===== src/rtl/hilo_result_unit.sv =====
// hilo_result_unit: owns the architectural HI/LO registers, tracks the single
// outstanding mult/div operation, selects which result source writes HI/LO,
// stalls mfhi/mflo while a result is pending, and guards the wait with a
// watchdog. Illegal accesses and watchdog expiry are reported as registered pulses.
module hilo_result_unit #(
    parameter int WIDTH   = 32,
    parameter int NSRC    = 2,
    parameter int SRC_W   = 1,
    parameter int TIMEOUT = 64
) (
    input  logic                  clk,
    input  logic                  reset,
    input  logic                  start,
    input  logic [SRC_W-1:0]      start_src,
    input  logic [NSRC*WIDTH-1:0] src_hi,
    input  logic [NSRC*WIDTH-1:0] src_lo,
    input  logic [NSRC-1:0]       src_done,
    input  logic                  mthi,
    input  logic                  mtlo,
    input  logic [WIDTH-1:0]      wr_data,
    input  logic                  rd_req,
    output logic [WIDTH-1:0]      hi,
    output logic [WIDTH-1:0]      lo,
    output logic                  busy,
    output logic                  stall,
    output logic                  illegal,
    output logic                  timeout
);

    // Every encodable source index gets a slot; slots beyond NSRC read as
    // invalid/zero so indexing by a full SRC_W-bit value is always in range.
    localparam int SRC_CNT = 2 ** SRC_W;
    // cnt only needs to reach TIMEOUT-1; with the watchdog off it just wraps.
    localparam int CNT_W = (TIMEOUT > 1) ? $clog2(TIMEOUT) : 1;
    localparam bit WD_EN = (TIMEOUT != 0);
    localparam logic [CNT_W-1:0] CNT_LAST = (TIMEOUT > 0) ? CNT_W'(TIMEOUT - 1) : '0;

    typedef enum logic {
        ST_IDLE = 1'b0,
        ST_WAIT = 1'b1
    } state_t;

    state_t            state_reg;
    state_t            state_next;
    logic [SRC_W-1:0]  pend_src_reg;
    logic [CNT_W-1:0]  cnt_reg;
    logic [WIDTH-1:0]  hi_reg;
    logic [WIDTH-1:0]  lo_reg;
    logic              illegal_reg;
    logic              timeout_reg;

    logic [WIDTH-1:0]  hi_arr [SRC_CNT];
    logic [WIDTH-1:0]  lo_arr [SRC_CNT];
    logic [SRC_CNT-1:0] done_arr;
    logic [SRC_CNT-1:0] src_valid;

    logic start_ok;
    logic capture;
    logic wd_fire;

    // Unpack the per-source result buses; unused index slots are tied off.
    generate
        for (genvar gi = 0; gi < SRC_CNT; gi++) begin : g_src
            if (gi < NSRC) begin : g_used
                assign hi_arr[gi]    = src_hi[gi*WIDTH +: WIDTH];
                assign lo_arr[gi]    = src_lo[gi*WIDTH +: WIDTH];
                assign done_arr[gi]  = src_done[gi];
                assign src_valid[gi] = 1'b1;
            end else begin : g_unused
                assign hi_arr[gi]    = '0;
                assign lo_arr[gi]    = '0;
                assign done_arr[gi]  = 1'b0;
                assign src_valid[gi] = 1'b0;
            end
        end
    endgenerate

    assign start_ok = start & src_valid[start_src];
    // Only the done of the source we are waiting on completes the operation.
    assign capture  = (state_reg == ST_WAIT) & done_arr[pend_src_reg];
    // A done in the same cycle beats the watchdog.
    assign wd_fire  = WD_EN & (state_reg == ST_WAIT) & ~capture & (cnt_reg == CNT_LAST);

    // State register.
    always_ff @(posedge clk) begin
        if (reset) begin
            state_reg <= ST_IDLE;
        end else begin
            state_reg <= state_next;
        end
    end

    // Next-state logic: launch on a legal start, return on capture or watchdog.
    always_comb begin
        state_next = state_reg;
        case (state_reg)
            ST_IDLE: if (start_ok) state_next = ST_WAIT;
            ST_WAIT: if (capture || wd_fire) state_next = ST_IDLE;
            default: state_next = ST_IDLE;
        endcase
    end

    // Outputs: busy follows the state; stall is the combinational read hazard.
    always_comb begin
        busy  = (state_reg == ST_WAIT);
        stall = rd_req & (state_reg == ST_WAIT);
    end

    // HI/LO, pending source, watchdog counter and event pulses.
    always_ff @(posedge clk) begin
        if (reset) begin
            hi_reg       <= '0;
            lo_reg       <= '0;
            pend_src_reg <= '0;
            cnt_reg      <= '0;
            illegal_reg  <= 1'b0;
            timeout_reg  <= 1'b0;
        end else begin
            if (state_reg == ST_IDLE) begin
                if (mthi) hi_reg <= wr_data;
                if (mtlo) lo_reg <= wr_data;
                if (start_ok) begin
                    pend_src_reg <= start_src;
                    cnt_reg      <= '0;
                end
            end else begin
                if (capture) begin
                    hi_reg <= hi_arr[pend_src_reg];
                    lo_reg <= lo_arr[pend_src_reg];
                end else begin
                    cnt_reg <= cnt_reg + 1'b1;
                end
            end
            // In WAIT any start or move-to is refused; in IDLE only an
            // out-of-range start is.
            illegal_reg <= (state_reg == ST_IDLE) ? (start & ~start_ok)
                                                  : (start | mthi | mtlo);
            timeout_reg <= wd_fire;
        end
    end

    assign hi      = hi_reg;
    assign lo      = lo_reg;
    assign illegal = illegal_reg;
    assign timeout = timeout_reg;

endmodule


===== config.mk =====
export PLATFORM = asap7
export DESIGN_NAME = hilo_result_unit
export DESIGN_NICKNAME = d
export VERILOG_FILES = /design/src/rtl/hilo_result_unit.sv
export SDC_FILE = /design/constraint.sdc
export NUM_CORES = 1
export LEC_CHECK = 0
export BUFFER_PORTS_ARGS = -buffer_cell BUFx2_ASAP7_75t_R
export CAP_MARGIN = 40
export CORE_UTILIZATION = 50
export CORNER = BC
export CTS_BUF_LIST = BUFx16f_ASAP7_75t_R
export DETAILED_ROUTE_END_ITERATION = 7
export PLACE_DENSITY = 0.82
export SYNTH_ARGS = -nofsm -noshare
export SYNTH_HDL_FRONTEND = slang
export SYNTH_SLANG_ARGS = --single-unit

===== constraint.sdc =====
# times in ps, capacitances in fF
create_clock -name clk -period 220 [get_ports clk]
set_input_delay 44 -clock clk [delete_from_list [all_inputs] [get_ports clk]]
set_output_delay 44 -clock clk [all_outputs]
set_load 10 [all_outputs]

### Word level (Yosys, flattened, before mapping)

Index checks and enable logic that the tools add are counted.

| operators by class | value |
|---|---|
| add/sub/neg operators | 1 |
| magnitude comparators | 3 |
| equality and inequality tests | 3 |
| mux-type cells | 22 |
| bitwise gates (word level) | 12 |
| reduce and logical (&&, ||, !) cells | 8 |

Operator list:

| operator | count |
|---|---|
| two-way mux 32 bit | 12 |
| two-way mux 6 bit | 3 |
| AND reduction 2 bit | 4 |
| adder 6 x 1 -> 6 bit (second input constant) | 1 |
| bitwise AND 1 bit | 6 |
| == test 6 bit (second input constant) | 1 |
| two-way mux 1 bit | 6 |
| nonzero test 2 bit | 3 |
| less-than comparator 1 x 2 -> 1 bit (second input constant) | 2 |
| NOT 1 bit | 3 |
| >= comparator 2 bit (second input constant) | 1 |
| != test 2 x 1 -> 1 bit (second input constant) | 1 |
| != test 2 bit (second input constant) | 1 |
| NOT 1 -> 2 bit | 1 |
| OR 1 bit | 2 |
| case mux 1 bit (2 select lines) | 1 |
| logical OR 1 bit | 1 |

| storage, ports and cells | value |
|---|---|
| flip-flop bits (word level) | 74 |
| input bits | 169 |
| output and inout port bits | 68 |
| word-level logic and storage cells | 56 |

### Logic depth before layout (Yosys ltp)

| depth | value |
|---|---|
| depth after elaboration | 9 |
| mapped depth | 8 |
| gate-level depth less buffers | 4 |

### Worst setup path after synthesis

No wires, ideal clock.

| timing path | value |
|---|---|
| kind | register -> output |
| from | reg state_reg, in the netlist busy |
| to | out stall |
| arrival time | 171.1 ps |
| slack | 4.9 ps |
| stages on the path, launching flop included | 7 |
| buffers on the path | 4 |
| path through | DFFHQNx1 BUFx6f INVx4 BUFx12f BUFx3 BUFx2 AND2x2 |

| between the ends | value |
|---|---|
| longest elaborated chain between the ends | 1 |

Ends and longest elaborated chain:

| what | RTL line | text |
|---|---|---|
| start: declaration | 43 | `state_t state_reg;` |
| start signal: assignment | 89 | `state_reg <= state_next;` |
| bitwise AND 1 bit | 106 | `stall = rd_req & (state_reg == ST_WAIT);` |
| end: declaration | 25 | `output logic stall,` |

Every way passes these cells.

### Final worst setup path

| timing path | value |
|---|---|
| from | reg pend_src_reg |
| to | reg lo_reg[27], in the netlist lo[27] |

| between the ends | value |
|---|---|
| longest elaborated chain between the ends | 6 |

Ends and longest elaborated chain:

| what | RTL line | text |
|---|---|---|
| start: declaration | 45 | `logic [SRC_W-1:0] pend_src_reg;` |
| start signal: assignment | 123 | `pend_src_reg <= start_src;` |
| NOT 1 -> 2 bit (implied by the code) | 129 | `lo_reg <= lo_arr[pend_src_reg];` |
| two-way mux 32 bit (implied by the code) (3 in series) | 129 |  |
| two-way mux 32 bit | 127 | `if (capture) begin` |
| two-way mux 32 bit | 119 | `if (state_reg == ST_IDLE) begin` |
| end signal: assignment | 121 | `if (mtlo) lo_reg <= wr_data;` |
| end signal: assignment | 129 |  |
| end: declaration | 48 | `logic [WIDTH-1:0] lo_reg;` |

Several ways; a longest one is shown, not always the timed one. The select of a mux whose other input is x is not followed.
A chain may end at the register's enable or synchronous reset.

==> results.yml <==
status:
  status: "finished, final reports clean"
synth:
  ys_seq_area_frac: 0.295
  yosysWarnings: 1
  ys_top_cells_by_area: "DFFHQNx1 (29%), OA211x2 (11%), AOI221x1 (8.9%)"
  syn_inst: 634
  synthesis.area_sq_um: 73.2
  synth_top_area_share: 0.295
  postSynthAreaPerCell_sq_um: 0.115
  ys_types: 27
  synth_top_cell_by_area: "DFFHQNx1"
  synth-seq-cells: 74
  synth_fp_nets: 803
timing:
  worstMarginPinSlew_ps: 140
  slew_headroom: 0.563
  rsz0062_at_grt: "false"
  tns_ps: 0
  drv_slew: 0
  fmax_mhz: 4570
  setup_viol: 0
  finClkSkew_ps: 3.02
  finalCritPeriodShare: 0.994
  min_period_ps: 219
  finalHoldViolCount: 0
  setup_slack_ps: 1.27
pwr:
  max-vdd-ir-drop_v: 0.00704
  cellPowerDensity_mw_per_mm2: 20700
  power.leakage_nw: 55.8
clock_network:
  htreeDepth: 3
  insertion_delay_ps: 37
  clk_path_buf_depth: 2
  cts_tree: "done"
  cts_inserted_buffers: 9
  cts_sinks: 74
  cts_hold_buffers: 0
  cts_root_buffer: "BUFx16f"
  clkTransAtPathRegs_ps: 10
final_layout:
  utilization: 0.661
  final_nets: 1017
  drive_gt1_frac: 0.457
  n_antenna_cell: 0
  area.growth.synth_to_final_pct: 29.2
floorplan:
  die_x_um: 14.1
  placementRows: 44
  start_util: 0.512
  fp.dieH_um: 14.1
  ios: 237
  dieArea_sq_um: 199
  core_sq_um: 143
grt:
  grt_overflow_total: 0
  grt_max_degree: 76
  globalRouteTotalUtil: 0.109
  grt_pass1_vias: 5947
  grt_pass1_wl_um: 2770
critical_path:
  setup.worst_path.start_class: "flop"
  cp_data_arrival_time_ps: 243
  end_kind: "flop"
  crit_type: "flop to flop"
  reg2regPathDepth: 4
  reg2reg_slack_ps: 1
  r2r-start: "pend_src_reg"
  rr_endpoint: "lo[27]"
  worst_ep_required_time_ps: 245
  path_max_fanout: 75
worst_hold_path:
  hp-class: "input pin to flop"
  hp-start: "wr_data[5]"
  whs_path_depth: 4
  min_to: "lo[5]"
place:
  dpl.hpwl_um: 1400
  dp_slack_ps: 27.2
  io_buffers: 236
  gp_congestion: 0.586
routing:
  antenna_left: 0
  postRouteWirelength_um: 1820
  drtPass1Iterations: 4
  num_vias: 6237
  first_iter_violations: 169
  drc: 0
  routedWlPerCell_um: 1.93
  via_per_inst: 6.63
run:
  drv_cap: 0
==> worst max-delay path by stage <==
stage	startpoint	end	slack, ps
2_1_floorplan	busy	stall	5
3_3_place_gp	mtlo	lo[17]	28
3_5_place_dp	mtlo	lo[12]	27
5_1_grt	busy	stall	1
6_report	pend_src_reg	lo[27]	1
4_1_cts	busy	stall	5
==> per-stage QoR <==
step / area (sq um) / hold slack (ps) / std cells / total power [mW]
floorplan: 73.2 / 40.4 / 634 / 1.12
global placement: 90.0 / 41.8 / 917 / 1.26
detailed placement: 90.0 / 41.3 / 917 / 1.27
CTS: 94.0 / 32.8 / 935 / 1.95
global route: 94.6 / 31.7 / 941 / 2.00
finish: 94.6 / 33.8 / 941 / 1.95
==> layer usage <==
layer / vias up / GRT usage / wire, um
M6: 0 / 0 / 0
M1: 2562 / - / -
M7: - / 0 / 0
M3: 458 / 0.195 / 770
M4: 125 / 0.0645 / 297
M5: 2 / 0.0446 / 112
M2: 3090 / 0.235 / 639
==> where the power goes <==
part / switching [mW] / internal, mW / total [mW]
Combinational: 0.406 / 0.249 / 0.655
Sequential: 0.0320 / 0.580 / 0.612
Clock: 0.228 / 0.459 / 0.687
==> synth_stat cells, drive strengths merged <==
cell / n
AOI211: 2
INV: 137
AND4: 1
AO21: 32
DFFHQN: 74
NAND3: 2
AO221: 1
OA211: 66
OA21: 3
NOR2: 29
AOI221: 32
OAI21: 43
AOI21: 1
OR2: 37
OR5: 16
BUF: 56
OR3: 4
NAND2: 67
OR4: 24
AND2: 3
AND3: 4
==> timing repair <==
action | 4_1_cts | 5_1_grt
resized for setup | 1 | 0
setup endpoints to repair | 1 | 3
pin swaps | 0 | 0
setup buffers | 1 | 6
gates cloned | 1 | 0
==> cells by family after synthesis <==
group / Yosys count / synth area share
compound gates: 180 / 0.314
buf+inv: 193 / 0.151
flops: 74 / 0.295
simple gates: 187 / 0.240
==> placed cells by master (no fill, tap or decap), types with 2 or more instances in the layout <==
cell type and instances:
OA211x2 66, AND2x2 3, NOR2x1 25, NOR2x2 4, BUFx16f 11, OR4x1 24
OR3x1 4, NAND3x1 2, BUFx6f 8, OA21x2 3, OAI21x1 43, NAND2x1 67
BUFx2 236, OR2x2 37, DFFHQNx1 72, OR5x1 16, INVx2 4, AOI221x1 32
INVx1 137, AO21x1 32, AOI211x1 2, BUFx3 13, AND3x1 4
==> worst max-delay path, cell delays in order, from the launching register on <==
cell	delay, ps
DFFHQNx3	53
BUFx24	27
OA211x2	41
OR5x1	36
OAI21x1	7
==> layout make-up <==
| type | count | area (sq um) |
|---|---|---|
| timing repair buffer | 258 | 19.9 |
| clock inverter | 5 | 0.277 |
| fill | 796 | 48.5 |
| tap | 88 | 2.57 |
| clock buffer | 11 | 3.53 |
| timing repair inverter | 1 | 0.0583 |
| sequential | 74 | 21.6 |
| inverter | 137 | 6.05 |
| multi-input combinational | 367 | 40.5 |
Note: power is estimated with default switching activity, not from simulation.
